==> config.mk <==
export PLATFORM = ihp-sg13g2
export DESIGN_NAME = muldiv_sequencer_flat
export DESIGN_NICKNAME = d
export VERILOG_FILES = /design/src/rtl/muldiv_sequencer_pkg.sv /design/src/rtl/muldiv_sequencer_if.sv /design/src/rtl/muldiv_sequencer_sat_counter.sv /design/src/rtl/muldiv_sequencer.sv /design/src/flat_wrapper.sv
export SDC_FILE = /design/constraint.sdc
export NUM_CORES = 1
export LEC_CHECK = 0
export BUFFER_PORTS_ARGS = -buffer_cell sg13g2_buf_2
export CAP_MARGIN = 30
export CORE_MARGIN = 20
export CORE_UTILIZATION = 30
export DETAILED_ROUTE_END_ITERATION = 6
export GPL_TIMING_DRIVEN = 0
export PLACE_DENSITY = 0.6
export SKIP_LAST_GASP = 1
export SYNTH_ARGS = -nofsm -noshare
export SYNTH_HDL_FRONTEND = slang
export SYNTH_SLANG_ARGS = --single-unit
==> constraint.sdc <==
create_clock -name clk -period 3 [get_ports clk]
set_clock_uncertainty 0.1 [all_clocks]
set_input_delay 0.3 -clock clk [delete_from_list [all_inputs] [get_ports clk]]
set_output_delay 0.3 -clock clk [all_outputs]
set_load 0.005 [all_outputs]
==> src/rtl/muldiv_sequencer_pkg.sv <==
// Shared encodings for the execute-stage multiply/divide sequencer.
package muldiv_sequencer_pkg;

  localparam logic [1:0] OPC_ALU = 2'd0;
  localparam logic [1:0] OPC_MUL = 2'd1;
  localparam logic [1:0] OPC_DIV = 2'd2;
  localparam logic [1:0] OPC_RSV = 2'd3;

  localparam logic [1:0] RES_ALU = 2'd0;
  localparam logic [1:0] RES_MUL = 2'd1;
  localparam logic [1:0] RES_DIV = 2'd2;

  typedef enum logic [2:0] {
    S_IDLE      = 3'd0,
    S_MUL_START = 3'd1,
    S_MUL_WAIT  = 3'd2,
    S_DIV_START = 3'd3,
    S_DIV_WAIT  = 3'd4,
    S_RETIRE    = 3'd5
  } state_e;

endpackage

==> src/rtl/muldiv_sequencer_if.sv <==
// Decode/execute-side bundle of the sequencer; the sequencer sits on the slave modport.
interface muldiv_sequencer_if #(
  parameter int CNT_WIDTH = 16
);
  logic                 op_valid;
  logic [1:0]           op_class;
  logic [1:0]           mult_mode_in;
  logic                 div_mode_in;
  logic                 multiplier_done;
  logic                 divider_done;
  logic                 mult_start;
  logic                 div_start;
  logic [1:0]           mult_mode;
  logic                 div_mode;
  logic [1:0]           execute_result_loc;
  logic                 stall;
  logic                 busy;
  logic                 op_timeout;
  logic [CNT_WIDTH-1:0] mul_count;
  logic [CNT_WIDTH-1:0] div_count;

  modport master (
    output op_valid, op_class, mult_mode_in, div_mode_in, multiplier_done, divider_done,
    input  mult_start, div_start, mult_mode, div_mode, execute_result_loc,
           stall, busy, op_timeout, mul_count, div_count
  );

  modport slave (
    input  op_valid, op_class, mult_mode_in, div_mode_in, multiplier_done, divider_done,
    output mult_start, div_start, mult_mode, div_mode, execute_result_loc,
           stall, busy, op_timeout, mul_count, div_count
  );
endinterface

==> src/rtl/muldiv_sequencer_sat_counter.sv <==
// Saturating event counter; sticks at all-ones instead of wrapping.
module sat_counter #(
  parameter int WIDTH = 16
) (
  input  logic             clk,
  input  logic             reset,
  input  logic             inc,
  output logic [WIDTH-1:0] count
);
  logic [WIDTH-1:0] count_q, count_d;

  always_comb begin
    count_d = count_q;
    if (inc && (count_q != '1)) count_d = count_q + WIDTH'(1);
  end

  always_ff @(posedge clk or negedge reset) begin
    if (!reset) count_q <= '0;
    else        count_q <= count_d;
  end

  assign count = count_q;
endmodule

==> src/rtl/muldiv_sequencer.sv <==
// Sequences one MUL or DIV at a time: start pulse, stall until done or watchdog,
// then one RETIRE cycle where the result mux still points at the unit.
module muldiv_sequencer
  import muldiv_sequencer_pkg::*;
#(
  parameter int TIMEOUT_CYCLES = 128,
  parameter int CNT_WIDTH      = 16
) (
  input logic              clk,
  input logic              reset,
  muldiv_sequencer_if.slave bus
);
  localparam int              WD_W    = $clog2(TIMEOUT_CYCLES + 1);
  localparam logic [WD_W-1:0] WD_LAST = WD_W'(TIMEOUT_CYCLES - 1);

  state_e          state_q, state_d;
  logic [WD_W-1:0] wdog_q, wdog_d;
  logic [1:0]      mult_mode_q, mult_mode_d;
  logic            div_mode_q, div_mode_d;
  logic            mult_start_q, mult_start_d;
  logic            div_start_q, div_start_d;
  logic            stall_q, stall_d;
  logic            busy_q, busy_d;
  logic            timeout_q, timeout_d;
  logic [1:0]      loc_q, loc_d;
  logic            accept_mul, accept_div, mul_inc, div_inc;

  always_comb begin
    // Gated by reset so stall also reads 0 while reset is held.
    accept_mul   = reset && (state_q == S_IDLE) && bus.op_valid && (bus.op_class == OPC_MUL);
    accept_div   = reset && (state_q == S_IDLE) && bus.op_valid && (bus.op_class == OPC_DIV);
    state_d      = state_q;
    wdog_d       = wdog_q;
    mult_mode_d  = mult_mode_q;
    div_mode_d   = div_mode_q;
    timeout_d    = 1'b0;
    mul_inc      = 1'b0;
    div_inc      = 1'b0;

    case (state_q)
      S_IDLE: begin
        if (accept_mul || accept_div) begin
          mult_mode_d = bus.mult_mode_in;
          div_mode_d  = bus.div_mode_in;
          state_d     = accept_mul ? S_MUL_START : S_DIV_START;
        end
      end
      // Done may still be high from the previous op, so it is not looked at here.
      S_MUL_START: begin wdog_d = '0; state_d = S_MUL_WAIT; end
      S_DIV_START: begin wdog_d = '0; state_d = S_DIV_WAIT; end
      S_MUL_WAIT: begin
        if (bus.multiplier_done)  begin state_d = S_RETIRE; mul_inc = 1'b1; end
        else if (wdog_q == WD_LAST) begin state_d = S_RETIRE; timeout_d = 1'b1; end
        else                        wdog_d = wdog_q + WD_W'(1);
      end
      S_DIV_WAIT: begin
        if (bus.divider_done)     begin state_d = S_RETIRE; div_inc = 1'b1; end
        else if (wdog_q == WD_LAST) begin state_d = S_RETIRE; timeout_d = 1'b1; end
        else                        wdog_d = wdog_q + WD_W'(1);
      end
      S_RETIRE: state_d = S_IDLE;
      default:  state_d = S_IDLE;
    endcase

    // Outputs are registered off the next state so they line up with it.
    mult_start_d = (state_d == S_MUL_START);
    div_start_d  = (state_d == S_DIV_START);
    stall_d      = (state_d == S_MUL_START) || (state_d == S_MUL_WAIT) ||
                   (state_d == S_DIV_START) || (state_d == S_DIV_WAIT);
    busy_d       = (state_d != S_IDLE);
    case (state_d)
      S_IDLE:      loc_d = RES_ALU;
      S_MUL_START: loc_d = RES_MUL;
      S_DIV_START: loc_d = RES_DIV;
      default:     loc_d = loc_q;
    endcase
  end

  always_ff @(posedge clk or negedge reset) begin
    if (!reset) begin
      state_q      <= S_IDLE;
      wdog_q       <= '0;
      mult_mode_q  <= '0;
      div_mode_q   <= 1'b0;
      mult_start_q <= 1'b0;
      div_start_q  <= 1'b0;
      stall_q      <= 1'b0;
      busy_q       <= 1'b0;
      timeout_q    <= 1'b0;
      loc_q        <= RES_ALU;
    end else begin
      state_q      <= state_d;
      wdog_q       <= wdog_d;
      mult_mode_q  <= mult_mode_d;
      div_mode_q   <= div_mode_d;
      mult_start_q <= mult_start_d;
      div_start_q  <= div_start_d;
      stall_q      <= stall_d;
      busy_q       <= busy_d;
      timeout_q    <= timeout_d;
      loc_q        <= loc_d;
    end
  end

  sat_counter #(.WIDTH(CNT_WIDTH)) u_mul_cnt (
    .clk(clk), .reset(reset), .inc(mul_inc), .count(bus.mul_count)
  );

  sat_counter #(.WIDTH(CNT_WIDTH)) u_div_cnt (
    .clk(clk), .reset(reset), .inc(div_inc), .count(bus.div_count)
  );

  assign bus.stall              = stall_q | accept_mul | accept_div;
  assign bus.mult_start         = mult_start_q;
  assign bus.div_start          = div_start_q;
  assign bus.mult_mode          = mult_mode_q;
  assign bus.div_mode           = div_mode_q;
  assign bus.execute_result_loc = loc_q;
  assign bus.busy               = busy_q;
  assign bus.op_timeout         = timeout_q;
endmodule

==> src/flat_wrapper.sv <==
// flat-port wrapper written by rule: the top's interface ports become plain ports
module muldiv_sequencer_flat import muldiv_sequencer_pkg::*;
#(
  parameter int TIMEOUT_CYCLES = 128,
  parameter int CNT_WIDTH      = 16
)
  (clk, reset, bus_op_valid, bus_op_class, bus_mult_mode_in, bus_div_mode_in, bus_multiplier_done, bus_divider_done, bus_mult_start, bus_div_start, bus_mult_mode, bus_div_mode, bus_execute_result_loc, bus_stall, bus_busy, bus_op_timeout, bus_mul_count, bus_div_count);
  muldiv_sequencer_if #(.CNT_WIDTH(CNT_WIDTH)) bus_i ();
  input logic clk;
  input logic reset;
  input wire logic [$bits(bus_i.op_valid)-1:0] bus_op_valid;
  input wire logic [$bits(bus_i.op_class)-1:0] bus_op_class;
  input wire logic [$bits(bus_i.mult_mode_in)-1:0] bus_mult_mode_in;
  input wire logic [$bits(bus_i.div_mode_in)-1:0] bus_div_mode_in;
  input wire logic [$bits(bus_i.multiplier_done)-1:0] bus_multiplier_done;
  input wire logic [$bits(bus_i.divider_done)-1:0] bus_divider_done;
  output wire logic [$bits(bus_i.mult_start)-1:0] bus_mult_start;
  output wire logic [$bits(bus_i.div_start)-1:0] bus_div_start;
  output wire logic [$bits(bus_i.mult_mode)-1:0] bus_mult_mode;
  output wire logic [$bits(bus_i.div_mode)-1:0] bus_div_mode;
  output wire logic [$bits(bus_i.execute_result_loc)-1:0] bus_execute_result_loc;
  output wire logic [$bits(bus_i.stall)-1:0] bus_stall;
  output wire logic [$bits(bus_i.busy)-1:0] bus_busy;
  output wire logic [$bits(bus_i.op_timeout)-1:0] bus_op_timeout;
  output wire logic [$bits(bus_i.mul_count)-1:0] bus_mul_count;
  output wire logic [$bits(bus_i.div_count)-1:0] bus_div_count;
  assign bus_i.op_valid = bus_op_valid;
  assign bus_i.op_class = bus_op_class;
  assign bus_i.mult_mode_in = bus_mult_mode_in;
  assign bus_i.div_mode_in = bus_div_mode_in;
  assign bus_i.multiplier_done = bus_multiplier_done;
  assign bus_i.divider_done = bus_divider_done;
  assign bus_mult_start = bus_i.mult_start;
  assign bus_div_start = bus_i.div_start;
  assign bus_mult_mode = bus_i.mult_mode;
  assign bus_div_mode = bus_i.div_mode;
  assign bus_execute_result_loc = bus_i.execute_result_loc;
  assign bus_stall = bus_i.stall;
  assign bus_busy = bus_i.busy;
  assign bus_op_timeout = bus_i.op_timeout;
  assign bus_mul_count = bus_i.mul_count;
  assign bus_div_count = bus_i.div_count;
  muldiv_sequencer #(.TIMEOUT_CYCLES(TIMEOUT_CYCLES), .CNT_WIDTH(CNT_WIDTH)) u_core (.clk(clk), .reset(reset), .bus(bus_i));
endmodule
== After elaboration in Yosys (flattened, before gate mapping) ==
Cells that the tools add are included.
Storage, ports and cells
  register bits: 53
  input bits: 10
  logic and storage cells: 69
Operators by class
  add/subtract/negate cells: 3
  equality and inequality tests: 15
  multiplexer cells: 19
  bitwise gates (word level): 2
  reductions and logical operators: 18
Operators with widths (count)
  adder 16 x 1 -> 16 bit (second input constant): 2
  != test 16 bit (second input constant): 2
  2-to-1 mux 8 bit: 3
  case mux 8 bit (3 select lines): 1
  case mux 3 bit (5 select lines): 1
  == test 3 x 2 -> 1 bit (second input constant): 4
  2-to-1 mux 3 bit: 4
  nonzero test 3 bit: 3
  adder 8 x 1 -> 8 bit (second input constant): 1
  == test 8 x 7 -> 1 bit (second input constant): 1
  2-to-1 mux 1 bit: 7
  == test 3 x 1 -> 1 bit (second input constant): 2
  == test 3 bit (second input constant): 2
  logical AND 1 bit: 6
  logical NOT 3 bit: 2
  case mux 2 bit (3 select lines): 1
  logical OR 1 bit: 4
  != test 2 bit (second input constant): 2
  AND reduction 3 bit: 1
  == test 2 x 1 -> 1 bit (second input constant): 1
  == test 2 bit (second input constant): 1
  2-to-1 mux 2 bit: 1
  bitwise OR 1 bit: 2
  case mux 1 bit (2 select lines): 1
  2 further kinds: 2

== Longest topological paths before layout ==
Gate-level depths: netlist of run 1.
  depth in word-level cells: 11
  depth in mapped cells: 6
  mapped depth without buffers: 4

== Hierarchy ==
A second synthesis of run 1 with hierarchy kept.
Unflattened totals
  cell total of the unflattened synthesis: 237
  area, all modules: 4506.9 um^2
Modules (own cells, without submodules)
  sat_counter: instances 2, cells each 68, area an instance 1320.8 um^2
  muldiv_sequencer: instances 1, cells each 101, area an instance 1865.2 um^2

== Worst setup path before layout of run 1 ==
OpenSTA, ideal clock, no wires.
  path type: input -> register
  start: input port bus_divider_done
  end: register u_core.u_div_cnt.count_q[14] (netlist: u_core.u_div_cnt.count[14])
  setup time: 0.122 ns
  data arrival time: 0.980 ns
  data required time: 2.778 ns
  path slack: 1.798 ns
  stages on the path: 5
  path through: nand2_1 > or3_1 > buf_4 > nor4_2 > mux2_1
Between the ends
  longest elaborated chain between the ends: 3
Ends and longest elaborated chain
  start, declared: RTL line flat_wrapper.sv:16  | input wire logic [$bits(bus_i.divider_done)-1:0] bus_divider_done;
  2-to-1 mux 1 bit: RTL line muldiv_sequencer.sv:57  | if (bus.divider_done) begin state_d = S_RETIRE; div_inc = 1'b1; end
  2-to-1 mux 1 bit: RTL line muldiv_sequencer.sv:40  | case (state_q)
  logical AND 1 bit: RTL line muldiv_sequencer_sat_counter.sv:14  | if (inc && (count_q != '1)) count_d = count_q + WIDTH'(1);
  end signal, assigned: RTL line muldiv_sequencer_sat_counter.sv:19  | else count_q <= count_d;
  end, declared: RTL line muldiv_sequencer_sat_counter.sv:10  | logic [WIDTH-1:0] count_q, count_d;
Every way passes these cells.
A chain may end at the register's enable or synchronous reset.

== Worst setup path after layout of run 1 ==
  start: input port reset
  end: output port bus_stall
Between the ends
  longest elaborated chain between the ends: 5
  elaborated cells on any way between the ends: 6
Ends and longest elaborated chain
  start, declared: RTL line flat_wrapper.sv:10  | input logic reset;
  logical AND 1 bit (*) (2 in a row): RTL line muldiv_sequencer.sv:30, muldiv_sequencer.sv:31
  logical AND 1 bit: RTL line muldiv_sequencer.sv:30  | accept_mul = reset && (state_q == S_IDLE) && bus.op_valid && (bus.op_class == OPC_MUL);
  bitwise OR 1 bit: RTL line muldiv_sequencer.sv:113  | assign bus.stall = stall_q | accept_mul | accept_div;
  bitwise OR 1 bit (*): RTL line muldiv_sequencer.sv:113
  end, declared: RTL line flat_wrapper.sv:22  | output wire logic [$bits(bus_i.stall)-1:0] bus_stall;
Every way passes the cells marked *; elsewhere a longest branch is shown, timed or not.

==> metrics, run 1 <==
Syn Area/Cell 17.63 um^2; CTS tree done; CP most frequent cell buf_1; Avg Vias per Cell 6.398; TNS Setup 0 ns; Longest Clk Path Bufs 2; Final Hold Viols 0; Final setup viols 0; Layout area overhead 14.01%; H-tree levels 3; Die ar. 28470 um^2; Hold WC Path Type primary input to register; PD cells 355.7 nW/um^2; largest net degree at the start of global routing 9; Slew HR 0.8424; Initial Util 0.3110; Compound-Gate Fraction of Synth Area 0.1029; fin. max-slew vios 0; VDD IR-drop max 7732 uV; post-synthesis xor/xnor area fraction 0.03796; core area 15990 um^2; Post-Syn Instances 282; die height 168.7 um; Synth area leader dfrbpq_1; Rows 33; CP Class primary input to output port; Unique masters post-synth 30; Tap Cells 0; count leader, synth dfrbpq_1; LEAKAGE 666.0 nW; share of the synthesized area in the top cell type 0.5223; CP Max Fanout 8; final setup slack of the worst path 0.8831 ns; Data arrival, critical path 1.72 ns; CTS resizes 0; initial antenna violation count 0; first-pass GRT wire length 15.12 mm; GRT Overall Usage 0.04669; FILL cells 1051; synth top area cells dfrbpq_1, a21oi_1, mux2_1; Tcrit/Tclk final 0.7056; Synth Flop Type dfrbpq_1; Post-DRT Antenna Nets 0; Synth Warn # 1; post-synthesis simple-gate area fraction 0.2621; Hold-fix buffers, CTS 0; TritonCTS Sinks 53; Starting DRT DRC Count 80; critical path cell sequence buf_2 > buf_1 > buf_1 > buf_1 > nand3b_1 > nor3_2 > or2_1 > buf_2; final wirelength 9.519 mm; # diodes 0; critical path's largest stage delay 0.26 ns; Setup Fix Bufs, Post-CTS 0; critical path launch point type primary input; TritonCTS buffer count 9; via count 2284; main combinational cell family by area after synthesis simple AND/OR/NAND/NOR gates; global route total overflow 0; Root Buffer buf_4; CTS clock-pin slew for the worst setup and hold paths 0.05 ns; post-layout util 0.3546; Slowest-stage cell, CP buf_1; pre-CTS WS 0.8054 ns; status completed; Mapped Area 4971 um^2; vias in the first global route 2382; fmax 0.4724 GHz; minimum clock period 2.117 ns; DR WL/cell 26.66 um; die width 168.7 um; multiplexer share of the synthesized area 0.03285; I/O Pins 52; most frequent cells after synthesis dfrbpq_1, inv_1, a21oi_1, nand2_1, o21ai_1; actual slew at the worst max-slew pin 0.3952 ns; share of cells above drive strength 1 0.2241; TritonRoute pass-1 iters 4; Worst EP required 2.60 ns; RSZ-0062 raised after global routing false; register area share after synthesis 0.5223; max-fanout violation count 0; Pwr Total 0.002016 W; Max Cap Violations 0; RD Place Congestion 0.4939; Seq cells post-synth 53; # DRC 0; Final nets 366; IO Port Bufs 51; worst skew pair latency 0.23 ns; hold slack 0.1309 ns; placed wire-length estimate 7.401 mm; syn nets 292; endpoint type of the worst setup path output port
metal layers:
| metal | routed length [um] | GRT usage | part of all wire | up-vias |
|---|---|---|---|---|
| Metal1 | - | - | - | 1197 |
| Metal2 | 4880 | 0.1150 | 0.51 | 1039 |
| Metal3 | 4418 | 0.07572 | 0.46 | 48 |
| Metal4 | 220 | 0.0006426 | 0.023 | 0 |
| Metal5 | 0 | 0 | 0 | - |
worst max-delay path: cells and delay by family:
| family | cells | cell delay (ns) |
|---|---|---|
| buffers and inverters | 5 | 0.79 |
| AND/OR/NAND/NOR | 3 | 0.63 |
power breakdown:
group / internal (W) / switching, W
clock: 0.000114 / 0.000150
sequential: 0.00118 / 0.0000992
combinational: 0.000219 / 0.000255
total: 0.00151 / 0.000504
cells in the final DEF (no fill, tap or decap), types with 7 or more instances in the layout:
master,n
nand2_1,20
nand3_1,13
buf_2,56
nor4_1,8
nor2_1,13
o21ai_1,15
and3_1,7
buf_4,12
xor2_1,7
nor4_2,7
nand4_1,9
nor3_1,11
inv_1,25
nand3b_1,9
a21oi_1,21
and2_1,7
mux2_1,9
dfrbpq_1,53
buf_1,12
worst paths after layout:
kind,start,to,slack [ns],cells past startpoint
min in group asynchronous,reset,u_core.wdog_q[7]$_DFFE_PN0P_,0.28,2
setup reg to reg,u_core.state_q[2]$_DFF_PN0_,u_core.stall_q$_DFF_PN0_,1.66,6
hold / removal,bus_op_class[0],u_core.bus.div_start$_DFF_PN0_,0.13,2
hold reg to reg,u_core.u_mul_cnt.count[12]$_DFFE_PN0P_,u_core.u_mul_cnt.count[12]$_DFFE_PN0P_,0.20,1
setup / recovery,reset,bus_stall,0.88,8
max in group asynchronous,reset,u_core.bus.mult_mode[1]$_DFFE_PN0P_,1.94,4
stage by stage:
| step | instances | instance area [um^2] |
|---|---|---|
| 2_1_floorplan | 282 | 4971 |
| 3_3_place_gp | 333 | 5434 |
| 3_5_place_dp | 345 | 5521 |
| 4_1_cts | 357 | 5668 |
| 5_1_grt | 357 | 5668 |
| 6_report | 357 | 5668 |
kinds of logic (layout without fill, tap and decap cells):
group / Yosys count / after routing
XOR/XNOR: 13 / 13
AND/OR/NAND/NOR: 126 / 126
AO/OA/AOI/OAI: 51 / 51
buffers and inverters: 30 / 105
multiplexers: 9 / 9
flip-flops: 53 / 53
layout make-up:
| cell class | instances | area (um^2) | area share |
|---|---|---|---|
| Sequential cell | 53 | 2596 | 0.4581 |
| Multi-Input combinational cell | 199 | 2166 | 0.3822 |
| Timing Repair Buffer | 63 | 549.8 | 0.09699 |
| Clock buffer | 9 | 130.6 | 0.02305 |
| Inverter | 22 | 119.8 | 0.02113 |
| Buffer | 8 | 88.91 | 0.01569 |
| Clock inverter | 3 | 16.33 | 0.002881 |
sequential cells by signal (all words and copies together), names as in the netlist:
| name | cells |
|---|---|
| u_core.bus.busy | 1 |
| u_core.bus.op_timeout | 1 |
| u_core.bus.div_mode | 1 |
| u_core.wdog_q | 8 |
| u_core.u_mul_cnt.count | 16 |
| u_core.bus.mult_mode | 2 |
| u_core.state_q | 3 |
| u_core.stall_q | 1 |
| u_core.bus.mult_start | 1 |
| u_core.bus.div_start | 1 |
| u_core.u_div_cnt.count | 16 |
| u_core.bus.execute_result_loc | 2 |
Power figures use the tool's default switching activity.
==> run 2: changes to the inputs <==
- ABC_AREA: unset -> 1
- PLACE_DENSITY: 0.6 -> 0.62
- clock period: 3 -> 1.9 ns (I/O delays scaled with it)
==> metrics, run 2 <==
status completed (unchanged); critical path launch point type register (was primary input); fin. max-slew vios 0 (unchanged); die width 169.2 um (was 168.7 um); core area 16050 um^2 (was 15990 um^2); GRT Overall Usage 0.04547 (was 0.04669); actual slew at the worst max-slew pin 0.2440 ns (was 0.3952 ns); Starting DRT DRC Count 109 (was 80); final wirelength 9.463 mm (was 9.519 mm); Synth area leader dfrbpq_1 (unchanged); Initial Util 0.3122 (was 0.3110); Post-DRT Antenna Nets 0 (unchanged); Placed Area 5596 um^2 (was 5521 um^2); VDD IR-drop max 7657 uV (was 7732 uV); critical path cell sequence nand2_2 > nor3_2 > nand4_1 > nor3_2 > nand4_1 > nor2b_2 > nand3_1 > buf_2 > nand2_2 > buf_8 > buf_4 > nand2_1 > nand2_1 (was buf_2 > buf_1 > buf_1 > buf_1 > nand3b_1 > nor3_2 > or2_1 > buf_2); endpoint type of the worst setup path register (was output port); CP Max Fanout 8 (unchanged); share of cells above drive strength 1 0.2690 (was 0.2241); multi-input logic area 2083 um^2 (was 2166 um^2); PD cells 498.1 nW/um^2 (was 355.7 nW/um^2); # DRC 0 (unchanged); Synth Flop Type dfrbpq_1 (unchanged); Layout area overhead 18.80% (was 14.01%); critical path startpoint u_core.u_mul_cnt.count[0]$_DFFE_PN0P_ (was reset); most common cell after layout, fill and taps aside buf_2 (unchanged); CTS tree done (unchanged); main combinational cell family by area after synthesis simple AND/OR/NAND/NOR gates (unchanged); Tcrit/Tclk final 0.9214; via count 2293 (was 2284); max-fanout violation count 0 (unchanged); multiplexer share of the synthesized area 0.01087 (was 0.03285); largest net degree at the start of global routing 9 (unchanged); wire length on Metal3 4.346 mm (was 4.418 mm); Die ar. 28640 um^2 (was 28470 um^2); Non-Filler Instances 420 (was 357); Hold Crit Start bus_mult_mode_in[0] (was bus_op_class[0]); Cells after DPL 389 (was 345); share of the synthesized area in the top cell type 0.5183 (was 0.5223); TritonCTS buffer count 9 (unchanged); Max Cap Violations 0 (unchanged); syn nets 331 (was 292); DR WL/cell 22.53 um (was 26.66 um); Syn Area/Cell 15.61 um^2 (was 17.63 um^2); Avg Vias per Cell 5.460 (was 6.398); pre-CTS WS -0.4074 ns (was 0.8054 ns); Compound-Gate Fraction of Synth Area 0.05722 (was 0.1029); fmax 0.5712 GHz; cell area after layout 5951 um^2 (was 5668 um^2); TritonRoute pass-1 iters 5 (was 4); Final setup viols 0 (unchanged); Synth Warn # 1 (unchanged); Slew HR 0.9027 (was 0.8424); synth top area cells dfrbpq_1, nand2_1, nand3_1 (was dfrbpq_1, a21oi_1, mux2_1); most frequent cells in the layout buf_2, nand2_1, inv_1 (was buf_2, dfrbpq_1, inv_1); Hold WC Path Type primary input to register (unchanged); Slowest-stage cell, CP dfrbpq_2 (was buf_1); most frequent cells after synthesis dfrbpq_1, nand2_1, inv_1, nand3_1, nand2_2 (was dfrbpq_1, inv_1, a21oi_1, nand2_1, o21ai_1); RR Startpoint u_core.u_mul_cnt.count[0]$_DFFE_PN0P_ (was u_core.state_q[2]$_DFF_PN0_); initial antenna violation count 0 (unchanged); WP buf/inv 3 (was 5); CP Depth 13 (was 8); Seq cells post-synth 53 (unchanged); worst r2r path cells 13 (was 6); Final nets 429 (was 366); Worst EP required 1.92 ns (was 2.60 ns); Unique masters post-synth 27 (was 30); FILL cells 1041 (was 1051); CP Class register to register (was primary input to output port); Final Hold Viols 0 (unchanged); IO Port Bufs 51 (unchanged); register area 2609 um^2 (was 2596 um^2); Rows 33 (unchanged); Mapped Area 5010 um^2 (was 4971 um^2); I/O Pins 52 (unchanged); Data arrival, critical path 1.77 ns (was 1.72 ns); Longest Clk Path Bufs 2 (unchanged); Post-Syn Instances 321 (was 282); cell family with most CP delay simple AND/OR/NAND/NOR gates (was buffers and inverters); post-synthesis xor/xnor area fraction 0.04636 (was 0.03796); critical path's largest stage delay 0.22 ns (was 0.26 ns); WL Metal4 62 um (was 220 um); first-pass GRT wire length 14.90 mm (was 15.12 mm); # diodes 0 (unchanged); worst skew pair latency 0.23 ns (about the same); Root Buffer buf_4 (unchanged); minimum clock period 1.751 ns; TritonCTS Sinks 53 (unchanged); vias in the first global route 2364 (was 2382); TNS Setup 0 ns (unchanged); CTS clock-pin slew for the worst setup and hold paths 0.05 ns (about the same); RD Place Congestion 0.5032 (was 0.4939); Metal2 wire length 5.054 mm (was 4.880 mm); die height 169.2 um (was 168.7 um); Hold Path Depth 2 (unchanged); final setup slack of the worst path 0.1493 ns (was 0.8831 ns); H-tree levels 3 (unchanged); placed wire-length estimate 7.180 mm (was 7.401 mm); LEAKAGE 654.7 nW (was 666.0 nW); Tap Cells 0 (unchanged); global route total overflow 0 (unchanged); register area share after synthesis 0.5183 (was 0.5223); post-synthesis simple-gate area fraction 0.2977 (was 0.2621)
[run 2: worst reg2reg max path: stages (launching register included)]
cell and delay, ns:
dfrbpq_2 0.22, nand2_2 0.08, nor3_2 0.11, nand4_1 0.18, nor3_2 0.12, nand4_1 0.18, nor2b_2 0.09, nand3_1 0.08
buf_2 0.12, nand2_2 0.07, buf_8 0.09, buf_4 0.10, nand2_1 0.06, nand2_1 0.04
[run 2: logic make-up after synthesis]
group	count (synthesis)
AND/OR/NAND/NOR	167
flip-flops	53
buffers and inverters	52
AO/OA/AOI/OAI	30
XOR/XNOR	16
multiplexers	3
[run 2: final cells by class]
type                    instances  area share
repair buffers                 87      0.1284
multi-input cells             216      0.3500
inverters                      44     0.04024
flip-flops and latches         53      0.4384
clock inverters                 3    0.002744
clock buffers                   9     0.02195
plain buffers                   8     0.01829
[run 2: path summary, 6_finish.rpt]
kind                                                                 to  slack (ns)
max                              u_core.u_mul_cnt.count[12]$_DFFE_PN0P_        0.15
min                                 u_core.bus.mult_mode[0]$_DFFE_PN0P_        0.05
max reg2reg                      u_core.u_mul_cnt.count[12]$_DFFE_PN0P_        0.15
min reg2reg                                u_core.wdog_q[7]$_DFFE_PN0P_        0.18
max in group asynchronous  u_core.bus.execute_result_loc[1]$_DFFE_PN0P_        1.05
min in group asynchronous         u_core.u_mul_cnt.count[1]$_DFFE_PN0P_        0.20
[run 2: what timing repair did]
action                                 CTS  global route
endpoints found under the hold margin    1             0
hold buffers                             1             0
setup endpoints to repair               33            24
setup buffers                            9             9
cloned                                   0             0
gates resized for setup                  9            10
pin swaps                                8             9
[run 2: power breakdown]
part           internal, W  total [W]  switching (W)
clock network     0.000180   0.000425       0.000245
logic             0.000287   0.000635       0.000348
registers          0.00181    0.00190      0.0000938
total              0.00228    0.00296       0.000686
[run 2: per-layer routing]
layer / vias to the layer above / share of wire / track usage
Metal1: 1273 / - / -
Metal2: 1004 / 0.53 / 0.1101
Metal3: 16 / 0.46 / 0.07564
Metal4: 0 / 0.0066 / 0
Metal5: - / 0 / 0
[run 2: through the flow]
| step | power (W) | utilization | hold WS, ns |
|---|---|---|---|
| after floorplan | 0.002274 | - | 0.1545 |
| after global placement | 0.002486 | 0.3410 | 0.1646 |
| after detailed placement | 0.002516 | 0.3487 | 0.1652 |
| after CTS | 0.002954 | 0.3645 | 0.03457 |
| after global routing | 0.003121 | 0.3709 | 0.02550 |
| final | 0.002964 | 0.3709 | 0.04885 |
==> run 3: changes to the inputs <==
- SETUP_SLACK_MARGIN: unset -> 0.2
==> metrics, run 3 (synthesized netlist as in run 2, its figures left out) <==
TritonRoute pass-1 iters 4 (was 5); PD cells 461.8 nW/um^2 (was 498.1 nW/um^2); Die ar. 28640 um^2 (unchanged); Data arrival, critical path 1.93 ns (was 1.77 ns); final setup slack of the worst path -0.005228 ns (was 0.1493 ns); TNS Setup -0.005228 ns (was 0 ns); IO Port Bufs 51 (unchanged); critical path cell sequence nand2_2 > nor3_2 > nand4_1 > buf_1 > buf_1 > buf_1 > buf_1 > buf_1 > buf_2 > buf_2 > buf_1 > buf_2 > buf_1 > buf_1 > buf_2 > o21ai_1 > nor2b_2 > nand3_1 > nand2_2 (was nand2_2 > nor3_2 > nand4_1 > nor3_2 > nand4_1 > nor2b_2 > nand3_1 > buf_2 > nand2_2 > buf_8 > buf_4 > nand2_1 > nand2_1); # diodes 0 (unchanged); first-pass GRT wire length 16.25 mm (was 14.90 mm); LEAKAGE 623.7 nW (was 654.7 nW); CTS tree done (unchanged); max-fanout violation count 0 (unchanged); CP most frequent cell buf_1; Post-DRT Antenna Nets 0 (unchanged); Starting DRT DRC Count 164 (was 109); DR WL/cell 22.60 um (was 22.53 um); actual slew at the worst max-slew pin 0.2474 ns (was 0.2440 ns); Avg Vias per Cell 5.531 (was 5.460); RD Place Congestion 0.4965 (was 0.5032); most common cell after layout, fill and taps aside buf_2 (unchanged); global route total overflow 0 (unchanged); Final setup viols 1 (was 0); Pwr Total 0.003064 W (was 0.002964 W); vias in the first global route 2579 (was 2364); placed wire-length estimate 7.032 mm (was 7.180 mm); core area 16050 um^2 (unchanged); die width 169.2 um (unchanged); GRT Overall Usage 0.04926 (was 0.04547); TritonCTS buffer count 9 (unchanged); failing checks setup timing; fmax 0.5249 GHz (was 0.5712 GHz); fin. max-slew vios 0 (unchanged); Root Buffer buf_4 (unchanged); Longest Clk Path Bufs 2 (unchanged); initial antenna violation count 0 (unchanged); Slowest-stage cell, CP dfrbpq_2 (unchanged); critical path's largest stage delay 0.20 ns (was 0.22 ns); Worst EP required 1.92 ns (about the same); CP Class register to register (unchanged); Max Cap Violations 0 (unchanged); # DRC 0 (unchanged); Initial Util 0.3122 (unchanged); endpoint type of the worst setup path register (unchanged); VDD IR-drop max 6341 uV (was 7657 uV); FILL cells 996 (was 1041); critical path launch point type register (unchanged); via count 2594 (was 2293); RSZ-0062 raised after global routing true; Final Hold Viols 0 (unchanged); post-layout util 0.4135 (was 0.3709); I/O Pins 52 (unchanged); largest net degree at the start of global routing 9 (unchanged); Layout area overhead 32.45% (was 18.80%); status finished, violations left (was completed); CTS clock-pin slew for the worst setup and hold paths 0.05 ns (about the same); minimum clock period 1.905 ns (was 1.751 ns); worst skew pair latency 0.23 ns (about the same); final wirelength 10.60 mm (was 9.463 mm); CP Max Fanout 2 (was 8); die height 169.2 um (unchanged); Tap Cells 0 (unchanged); Slew HR 0.9013 (was 0.9027); Final nets 478 (was 429); TritonCTS Sinks 53 (unchanged); Rows 33 (unchanged); share of cells above drive strength 1 0.3582 (was 0.2690); H-tree levels 3 (unchanged); Hold WC Path Type primary input to register (unchanged); Tcrit/Tclk final 1.003 (was 0.9214); most frequent cells in the layout buf_2, buf_1, nand2_2 (was buf_2, nand2_1, inv_1)
[run 3: worst paths after layout]
path	start	end	slack, ns	cells past startpoint
worst max-delay path	u_core.u_div_cnt.count[0]$_DFFE_PN0P_	u_core.u_div_cnt.count[8]$_DFFE_PN0P_	-0.005	19
worst min-delay path	bus_div_mode_in	u_core.bus.div_mode$_DFFE_PN0P_	0.05	2
worst max register to register	u_core.u_div_cnt.count[0]$_DFFE_PN0P_	u_core.u_div_cnt.count[8]$_DFFE_PN0P_	-0.005	19
worst min register to register	u_core.wdog_q[7]$_DFFE_PN0P_	u_core.wdog_q[7]$_DFFE_PN0P_	0.18	1
max in group asynchronous	reset	u_core.u_div_cnt.count[0]$_DFFE_PN0P_	1.13	4
min in group asynchronous	reset	u_core.u_mul_cnt.count[15]$_DFFE_PN0P_	0.12	2
[run 3: final cells by class]
class                           instances  area, um^2  share of cell area
Sequential cell                        53        2611              0.3935
Multi-Input combinational cell        216        2195              0.3309
Timing Repair Buffer                  136        1323              0.1993
Inverter                               44       250.4             0.03774
Clock buffer                            9       130.6             0.01969
Buffer                                  8       108.9             0.01641
Clock inverter                          3       16.33            0.002461
[run 3: report_power, final]
group	internal, W	switching [W]
registers	0.00181	0.0000729
clock network	0.000180	0.000244
logic	0.000349	0.000407
total	0.00234	0.000724
[run 3: metal layers]
metal	GRT usage	routed length [um]	up-vias	share of wire
Metal1	-	-	1378	-
Metal2	0.1273	5705	1166	0.54
Metal3	0.07588	4591	50	0.43
Metal4	0	301	0	0.028
Metal5	0	0	-	0
[run 3: metrics by stage]
step | hold WS [ns] | std cells | setup WS, ns | cell area, um^2
after floorplan | 0.1545 | 321 | 0.2017 | 5013
after global placement | 0.1646 | 372 | -0.1309 | 5476
after detailed placement | 0.1676 | 390 | -0.3026 | 5607
after CTS | 0.004618 | 450 | 0.08386 | 6267
after global routing | 0.03477 | 469 | -0.1168 | 6635
final | 0.05361 | 469 | -0.005228 | 6635
[run 3: repair_timing]
| action | 4_1_cts | 5_1_grt |
|---|---|---|
| endpoints found under the setup margin | 39 | 43 |
| endpoints found under the hold margin | 0 | 1 |
| setup buffers | 48 | 18 |
| pin swaps | 23 | 25 |
| gates resized for setup | 40 | 46 |
| hold buffers | 0 | 1 |
| cloned | 0 | 0 |
[run 3: critical path, delay by kind of cell, from the launching register on]
kind            cells  cell delay (ns)
buf+inv            12             0.86
simple gates        6             0.56
compound gates      1             0.09
flops               1             0.20
